==> config.mk <==
export PLATFORM = ihp-sg13g2
export DESIGN_NAME = mdu_hilo
export DESIGN_NICKNAME = d
export VERILOG_FILES = /design/src/rtl/mdu_hilo.sv
export SDC_FILE = /design/constraint.sdc
export NUM_CORES = 1
export LEC_CHECK = 0
export ABC_AREA = 0
export BUFFER_PORTS_ARGS = -buffer_cell sg13g2_buf_2
export CORE_MARGIN = 22
export CORE_UTILIZATION = 35
export CTS_BUF_LIST = sg13g2_buf_4
export CTS_CLUSTER_DIAMETER = 50
export CTS_CLUSTER_SIZE = 5
export DETAILED_ROUTE_END_ITERATION = 8
export GPL_TIMING_DRIVEN = 0
export PLACE_DENSITY = 0.5
export RECOVER_POWER = 50
export SLEW_MARGIN = 20
export SYNTH_ARGS = -nofsm -noshare
export SYNTH_HDL_FRONTEND = slang
export SYNTH_SLANG_ARGS = --single-unit
==> constraint.sdc <==
create_clock -name Clk -period 2.55 [get_ports Clk]
set_input_delay 0.3825 -clock Clk [delete_from_list [all_inputs] [get_ports Clk]]
set_output_delay 0.3825 -clock Clk [all_outputs]
set_load 0.05 [all_outputs]
==> src/rtl/mdu_hilo.sv <==
// Iterative radix-2 multiply/divide unit with architectural HI/LO registers.
// MULT/MULTU use shift-add, DIV/DIVU use restoring shift-subtract, 32 iterations each plus one sign-fix cycle.
module mdu_hilo #(
    parameter int WIDTH = 32,
    parameter int CNT_W = 5
) (
    input  logic             Clk,
    input  logic             Rst,
    input  logic             Start,
    input  logic [1:0]       Op,
    input  logic [WIDTH-1:0] A,
    input  logic [WIDTH-1:0] B,
    input  logic             MtHi,
    input  logic             MtLo,
    input  logic [WIDTH-1:0] WData,
    output logic             Busy,
    output logic             Done,
    output logic [WIDTH-1:0] Hi,
    output logic [WIDTH-1:0] Lo
);

    typedef enum logic [1:0] {
        IDLE = 2'd0,
        CALC = 2'd1,
        FIX  = 2'd2
    } state_t;

    localparam logic [CNT_W-1:0] CNT_LAST = '1;

    state_t             state;
    state_t             state_nxt;
    logic [CNT_W-1:0]   cnt;
    logic               is_div;
    logic               sign_a;
    logic               sign_b;

    // acc holds {product hi, product lo / multiplier} or {remainder, quotient / dividend}
    logic [2*WIDTH-1:0] acc;
    logic [WIDTH-1:0]   opb;

    logic [WIDTH-1:0]   mag_a;
    logic [WIDTH-1:0]   mag_b;
    logic [WIDTH:0]     mul_add;
    logic [WIDTH:0]     mul_sum;
    logic [2*WIDTH-1:0] mul_acc_nxt;
    logic [WIDTH:0]     div_sh;
    logic [WIDTH:0]     div_diff;
    logic               div_ok;
    logic [2*WIDTH-1:0] div_acc_nxt;
    logic [2*WIDTH-1:0] mul_res;
    logic [WIDTH-1:0]   fix_hi;
    logic [WIDTH-1:0]   fix_lo;
    logic               start_ok;

    function automatic logic [WIDTH-1:0] magnitude(input logic signed [WIDTH-1:0] v,
                                                   input logic                    is_signed);
        return (is_signed && v[WIDTH-1]) ? -v : v;
    endfunction

    function automatic logic [WIDTH-1:0] neg_w(input logic signed [WIDTH-1:0] v,
                                               input logic                    en);
        return en ? -v : v;
    endfunction

    function automatic logic [2*WIDTH-1:0] neg_2w(input logic signed [2*WIDTH-1:0] v,
                                                  input logic                      en);
        return en ? -v : v;
    endfunction

    assign start_ok = (state == IDLE) && Start;
    assign Busy     = (state != IDLE);

    assign mag_a = magnitude(A, Op[0]);
    assign mag_b = magnitude(B, Op[0]);

    // Multiply step: conditionally add multiplicand into the upper half, then shift right.
    assign mul_add     = acc[0] ? {1'b0, opb} : '0;
    assign mul_sum     = {1'b0, acc[2*WIDTH-1:WIDTH]} + mul_add;
    assign mul_acc_nxt = {mul_sum, acc[WIDTH-1:1]};

    // Divide step: shift next dividend bit into the remainder, keep the difference if it did not borrow.
    assign div_sh      = {acc[2*WIDTH-1:WIDTH], acc[WIDTH-1]};
    assign div_diff    = div_sh - {1'b0, opb};
    assign div_ok      = ~div_diff[WIDTH];
    assign div_acc_nxt = {(div_ok ? div_diff[WIDTH-1:0] : div_sh[WIDTH-1:0]),
                          acc[WIDTH-2:0], div_ok};

    // Sign fix: quotient/product follow sign(A)^sign(B), remainder follows sign(A).
    assign mul_res = neg_2w(acc, sign_a ^ sign_b);
    assign fix_hi  = is_div ? neg_w(acc[2*WIDTH-1:WIDTH], sign_a) : mul_res[2*WIDTH-1:WIDTH];
    assign fix_lo  = is_div ? neg_w(acc[WIDTH-1:0], sign_a ^ sign_b) : mul_res[WIDTH-1:0];

    always_ff @(posedge Clk) begin
        if (Rst) begin
            state <= IDLE;
        end else begin
            state <= state_nxt;
        end
    end

    always_comb begin
        state_nxt = state;
        case (state)
            IDLE:    if (Start) state_nxt = CALC;
            CALC:    if (cnt == CNT_LAST) state_nxt = FIX;
            FIX:     state_nxt = IDLE;
            default: state_nxt = IDLE;
        endcase
    end

    always_ff @(posedge Clk) begin
        if (Rst) begin
            cnt    <= '0;
            is_div <= 1'b0;
            sign_a <= 1'b0;
            sign_b <= 1'b0;
            Done   <= 1'b0;
        end else begin
            Done <= (state == FIX);
            if (start_ok) begin
                cnt    <= '0;
                is_div <= Op[1];
                sign_a <= Op[0] & A[WIDTH-1];
                sign_b <= Op[0] & B[WIDTH-1];
            end else if (state == CALC) begin
                cnt <= cnt + CNT_W'(1);
            end
        end
    end

    always_ff @(posedge Clk) begin
        if (start_ok) begin
            acc <= {{WIDTH{1'b0}}, (Op[1] ? mag_a : mag_b)};
            opb <= Op[1] ? mag_b : mag_a;
        end else if (state == CALC) begin
            acc <= is_div ? div_acc_nxt : mul_acc_nxt;
        end
    end

    // Move-to writes land only while idle; the sign-fix cycle owns HI/LO otherwise.
    always_ff @(posedge Clk) begin
        if (Rst) begin
            Hi <= '0;
            Lo <= '0;
        end else if (state == FIX) begin
            Hi <= fix_hi;
            Lo <= fix_lo;
        end else if (state == IDLE) begin
            if (MtHi) Hi <= WData;
            if (MtLo) Lo <= WData;
        end
    end

endmodule

==> results of run 1 <==
-- per-layer routing --
metal / track usage / vias to the layer above / share of wire
Metal1: - / 9339 / -
Metal2: 0.281 / 8936 / 0.48
Metal5: 0.000703 / - / 0.0023
Metal3: 0.201 / 782 / 0.46
Metal4: 0.0132 / 24 / 0.066
-- worst register-to-register path, delay by kind of cell (launching register included) --
kind / cells / stage delay (ns)
AO/OA/AOI/OAI: 3 / 0.45
XOR/XNOR: 1 / 0.09
buffers and inverters: 7 / 0.81
flip-flops: 1 / 0.22
AND/OR/NAND/NOR: 7 / 0.92
-- power by group --
part	internal [mW]	switching [mW]	total [mW]
logic	2.62	3.71	6.33
registers	4.17	0.157	4.33
clock network	0.719	0.773	1.49
total	7.51	4.64	12.2
-- final timing paths --
kind	start	end	slack [ns]	depth (start not counted)
setup / recovery	acc[41]	acc[37]	-0.11	18
hold / removal	B[0]	opb[0]	0.16	3
setup reg to reg	acc[41]	acc[37]	-0.11	18
hold reg to reg	cnt[0]	cnt[0]	0.34	2
-- metrics by stage --
| stage | total power [mW] | setup TNS (ns) | hold WS [ns] | cell area [sq um] |
|---|---|---|---|---|
| 2_1_floorplan | 7.77 | 0 | 0.283 | 30800 |
| 3_3_place_gp | 9.22 | -16.10 | 0.322 | 32200 |
| 3_5_place_dp | 9.51 | -41.10 | 0.328 | 33400 |
| 4_1_cts | 11.6 | -0.0250 | 0.111 | 36000 |
| 5_1_grt | 12.8 | -6.44 | 0.0877 | 36900 |
| 6_report | 12.2 | -1.31 | 0.158 | 36900 |
-- cells by family (layout without fill, tap and decap cells) --
logic type	count (synthesis)	in the layout
xor gates and xnor gates	232	232
buffers and inverters	400	938
and+or+nand+nor	899	899
muxes	84	84
DFF	171	171
other	1	171
AOI/OAI and AO/OA	583	583
-- cell usage after synthesis --
cell / number
buf_2: 52
nor2b_1: 31
nor4_1: 23
nand3b_1: 7
inv_2: 1
and4_1: 14
o21ai_1: 248
or3_1: 9
or4_1: 8
a21oi_1: 206
nor2_1: 243
buf_1: 227
nand2b_1: 51
a22oi_1: 75
nor3_2: 2
xnor2_1: 170
a21oi_2: 1
inv_1: 107
or2_1: 12
mux2_1: 84
a221oi_1: 31
nand2_1: 270
xor2_1: 62
nor3_1: 79
buf_8: 1
tiehi: 1
and3_1: 14
and2_1: 48
a21o_1: 22
buf_4: 12
dfrbpq_1: 171
nor4_2: 7
nand4_1: 35
nand3_1: 46
-- registers in the layout, indices dropped and copies added (netlist names) --
name    flops
acc        64
Hi         32
Lo         32
opb        32
cnt         5
state       2
Done        1
is_div      1
sign_a      1
sign_b      1
-- what timing repair did --
action                                  in CTS  in global routing
hold buffers                                 0                  0
pin swaps                                   62                108
setup buffers                              132                 66
hold endpoints to repair                     0                  0
gates resized for setup                    166                120
cloned                                       0                  0
endpoints found under the setup margin      68                 60
-- area by class of cell --
cell class	instances	area [sq um]
tie	171	1240
timing repair buffer	500	4720
buffer	270	2430
clock buffer	49	711
multi-input combinational	1798	18700
sequential	171	8400
fill	5471	46400
clock inverter	11	59.9
inverter	108	622
==> flow_metrics.py, run 1 <==
metrics = {
    "worst_setup_path": {
        "critPathBufInv": 7,
        "setup.worst_path.class": "register to register",
        "cp.arrival_ns": 2.95,
        "crit_family": "simple AND/OR/NAND/NOR gates",
        "crit_fanout": 6,
        "worstPathCellList": "nand2b_2, buf_2, a21oi_2, buf_2, nand4_1, nand4_1, buf_2, nand4_1, buf_2, a221oi_1, buf_2, or4_1, buf_1, nand4_1, buf_8, and3_1, xnor2_1, a221oi_1",
        "crit_path_end_kind": "register",
        "critPathSlowestCell": "dfrbpq_2",
        "critPathRequiredTime_ns": 2.84,
        "crit_path_start_kind": "register",
        "max_stage_delay_ns": 0.22,
        "path_common_cell": "buf_2",
    },
    "floorplanning": {
        "die-height_um": 334,
        "die_x_um": 334,
        "row_count": 76,
        "coreArea_sq_mm": 0.0833,
        "tapCellCount": 0,
        "die_area_sq_mm": 0.112,
        "initial_core_util": 0.354,
        "io-pin-count": 169,
    },
    "timing": {
        "fin_skew_ns": 0.0220,
        "fin_ws_ns": -0.107,
        "timing.fmax_mhz": 376,
        "timing.slew.headroom": 0.837,
        "rsz0062_at_grt": "true",
        "slew_violations": 0,
        "final.min_clock_period_ns": 2.66,
        "tightest_slew_ns": 0.409,
        "final-setup-viol-count": 32,
        "drv_fanout": 1,
        "timing.final.crit_share": 1.04,
        "hold_viol_final": 0,
    },
    "cells_and_area": {
        "stdcell_count": 3078,
        "finalNetCount": 3172,
        "utilization": 0.443,
        "drive_above_1_share": 0.124,
        "layout_commonest_cell": "buf_1",
        "layout_common_cells": "544 x buf_1, 262 x nand2_1, 248 x o21ai_1",
        "area_growth_syn_to_layout_pct": 24.8,
        "n_antenna_cell": 0,
    },
    "clock_network": {
        "tritoncts": "done",
        "cts_made_buffers": 49,
        "clkLatencyLatePin_ns": 0.48,
        "clockRootBuffer": "buf_4",
        "cts_buffer_depth": 3,
        "cts.clk_slew.worst_paths_ns": 0.05,
        "cts_sinks": 171,
        "cts_max_level": 5,
    },
    "drt": {
        "wl_per_cell_um": 34.4,
        "routed_wl_mm": 106,
        "wl_metal3_mm": 48.3,
        "viasPerCell": 6.20,
        "drc": 0,
        "drt-metal2-wl_mm": 50.3,
        "vias": 19100,
        "metal4_length_mm": 6.98,
        "dr.pass1.iters": 5,
        "ant_nets": 0,
        "drt-initial-drc-count": 1145,
    },
    "synthesis": {
        "synth_area_per_cell_sq_um": 12.5,
        "synth-compound-area-share": 0.192,
        "synth_cells": 2370,
        "synth_xor_area_frac": 0.114,
        "synth_area_leaders": "dfrbpq_1 28%, xnor2_1 8.4%, o21ai_1 7.6%",
        "yosysSeqAreaShare": 0.284,
        "synth_cell_types": 34,
        "yosysTopAreaCellShare": 0.284,
        "synth_warnings": 1,
        "synthSimpleGateAreaFrac": 0.260,
        "syn-cell-area_sq_mm": 0.0295,
        "synth_mux_area_frac": 0.0516,
        "synth_top_area_cell": "dfrbpq_1",
        "ys_ff_latch": 171,
        "synth_comb_area_leader": "simple AND/OR/NAND/NOR gates",
    },
    "worst_hold_path": {
        "hp-class": "input port to register",
    },
    "placement": {
        "hpwlAfterDp_mm": 86.5,
        "placed_cells": 2862,
        "port_buffers": 159,
        "gp_congestion": 0.536,
        "pre_cts_ws_ns": -1.15,
    },
    "outcome": {
        "violations": "fanout limit, setup timing",
        "status": "finished, violations left",
    },
    "global_routing": {
        "grt_pass1_wl_mm": 149,
        "grt_util_all_layers": 0.122,
        "grt_pass1_vias": 18800,
        "grt_overflow": 0,
        "grt_max_degree": 17,
        "antenna_found_initial": 1,
    },
    "run": {
        "cap_violations": 0,
    },
    "power_and_ir_drop": {
        "power.density_mw_per_mm2": 330,
        "p_leak_nw": 3030,
        "ir_worst_vdd_uv": 6820,
    },
}
Note: power is estimated with default switching activity, not from simulation.
==> inputs of run 2 (changes only) <==
CORE_ASPECT_RATIO = 0.5   (was default)
==> flow_metrics.py, run 2 (same netlist as run 1, synthesis figures left out) <==
metrics = {
    "outcome": {
        "status": "finished, violations left",
        "violations": "fanout limit",
    },
    "power_and_ir_drop": {
        "ir_worst_vdd_uv": 9540,
        "p_comb_frac": 0.520,
        "clockPowerShare": 0.123,
        "swShare": 0.389,
        "finalPower_mw": 12.1,
        "power.internal_mw": 7.38,
        "p_leak_nw": 3080,
        "power.density_mw_per_mm2": 333,
        "switching_power_mw": 4.69,
        "power_frac_seq": 0.356,
    },
    "worst_setup_path": {
        "crit_path_start_kind": "register",
        "max_stage_delay_ns": 0.20,
        "cp.arrival_ns": 2.83,
        "r2r_cells": 18,
        "crit_fanout": 8,
        "critPathRequiredTime_ns": 2.84,
        "worstPathCellList": "buf_8, buf_16, buf_16, buf_1, a21oi_1, a21oi_2, nand4_1, buf_1, buf_1, nor3_2, or3_1, a21o_1, buf_1, nand4_1, a21o_1, a221oi_1, or4_1, nand4_1",
        "crit_family": "simple AND/OR/NAND/NOR gates",
        "setup.worst_path.class": "register to register",
        "rrSetupSlack_ns": 0.01,
        "path_common_cell": "buf_1",
        "reg2reg_from": "acc[0]",
        "r2r-end": "acc[61]",
        "critPathSlowestCell": "dfrbpq_2",
        "crit_path_end_kind": "register",
        "critPathBufInv": 7,
    },
    "placement": {
        "hpwlAfterDp_mm": 87.7,
        "port_buffers": 159,
        "placed_area_sq_mm": 0.0334,
        "pre_cts_ws_ns": -1.47,
        "placed_cells": 2862,
        "gp_congestion": 0.549,
    },
    "floorplanning": {
        "initial_core_util": 0.352,
        "die_x_um": 455,
        "die-height_um": 249,
        "tapCellCount": 0,
        "die_area_sq_mm": 0.113,
        "io-pin-count": 169,
        "coreArea_sq_mm": 0.0838,
        "row_count": 54,
    },
    "timing": {
        "fin_ws_ns": 0.0116,
        "drv_fanout": 1,
        "final.min_clock_period_ns": 2.54,
        "hold_viol_final": 0,
        "slew_violations": 0,
        "timing.fmax_mhz": 394,
        "timing.slew.headroom": 0.801,
        "tightest_slew_ns": 0.499,
        "final-setup-viol-count": 0,
        "timing.final.crit_share": 0.995,
        "fin_hold_ws_ns": 0.219,
        "tns_ns": 0,
        "fin_skew_ns": 0.0222,
        "rsz0062_at_grt": "true",
    },
    "clock_network": {
        "cts_buffer_depth": 3,
        "cts_sinks": 171,
        "cts.clk_slew.worst_paths_ns": 0.05,
        "clockRootBuffer": "buf_4",
        "cts_made_buffers": 49,
        "holdBufCountCts": 0,
        "clkLatencyLatePin_ns": 0.44,
        "tritoncts": "done",
        "cts_max_level": 5,
    },
    "cells_and_area": {
        "utilization": 0.433,
        "layout_common_cells": "487 x buf_1, 265 x nand2_1, 248 x o21ai_1",
        "finalNetCount": 3117,
        "layout_commonest_cell": "buf_1",
        "design_area_sq_mm": 0.0363,
        "drive_above_1_share": 0.120,
        "n_antenna_cell": 0,
        "largest_reg_flops": 64,
        "regMostFlops": "acc",
        "stdcell_count": 3023,
        "area_growth_syn_to_layout_pct": 22.9,
    },
    "drt": {
        "viasPerCell": 6.07,
        "drc": 0,
        "ant_nets": 0,
        "routed_wl_mm": 106,
        "drt-initial-drc-count": 1005,
        "vias": 18300,
        "wl_per_cell_um": 34.9,
        "dr.pass1.iters": 5,
    },
    "worst_hold_path": {
        "holdPathEnd": "Hi[30]",
        "hp-start": "WData[30]",
        "hold_depth": 5,
        "hp-class": "input port to register",
    },
    "global_routing": {
        "grt_max_degree": 17,
        "antenna_found_initial": 0,
        "grt_overflow": 0,
        "grt_pass1_wl_mm": 147,
        "grt_util_all_layers": 0.118,
        "grt_pass1_vias": 18400,
    },
    "run": {
        "cap_violations": 0,
    },
}
-- run 2: cell types whose count changed in the layout (fill, tap and decap cells not counted), sizes merged --
cell / change
buf: -55
-- run 2: worst max-delay path by stage --
stage	end	startpoint	slack [ns]	cells after the start
floorplan	opb[30]	B[1]	0.09	16
global placement	Lo[1]	acc[0]	-0.37	11
detailed placement	Lo[1]	acc[0]	-1.47	18
CTS	acc[36]	opb[18]	0.0004	19
global route	Hi[31]	acc[34]	-0.11	18
finish	acc[61]	acc[0]	0.01	18
-- run 2: layout make-up --
cell class	count	area, sq um
fillers	5550	47500
repair buffers	444	4160
inverters	108	615
clock inverters	11	59.9
flip-flops and latches	171	8400
plain buffers	271	2500
multi-input cells	1798	18600
clock buffers	49	711
tie cells	171	1240
-- run 2: worst register-to-register path: stages (launching register included) --
cell	delay [ns]
dfrbpq_2	0.20
buf_8	0.08
buf_16	0.08
buf_16	0.08
buf_1	0.10
a21oi_1	0.11
a21oi_2	0.09
nand4_1	0.16
buf_1	0.10
buf_1	0.07
nor3_2	0.13
or3_1	0.17
a21o_1	0.18
buf_1	0.10
nand4_1	0.20
a21o_1	0.17
a221oi_1	0.19
or4_1	0.14
nand4_1	0.08
-- run 2: timing repair --
item / CTS / global route
gates cloned: 0 / 0
pin swaps: 52 / 77
endpoints found under the setup margin: 65 / 56
setup buffers: 64 / 63
gates resized for setup: 125 / 131
-- run 2: power groups by stage --
stage	Combinational (mW)	Sequential, mW	Clock [mW]
floorplan	3.41	4.36	0
global placement	5.05	4.29	0
detailed placement	5.30	4.29	0
CTS	5.70	4.25	1.50
global route	6.72	4.32	1.63
finish	6.29	4.31	1.49
-- run 2: metal layers --
metal   track usage  share of wire  routed length, um
Metal2        0.233           0.42              43900
Metal3        0.234           0.54              57400
Metal4      0.00116          0.034               3580
Metal5      0.00175         0.0067                708
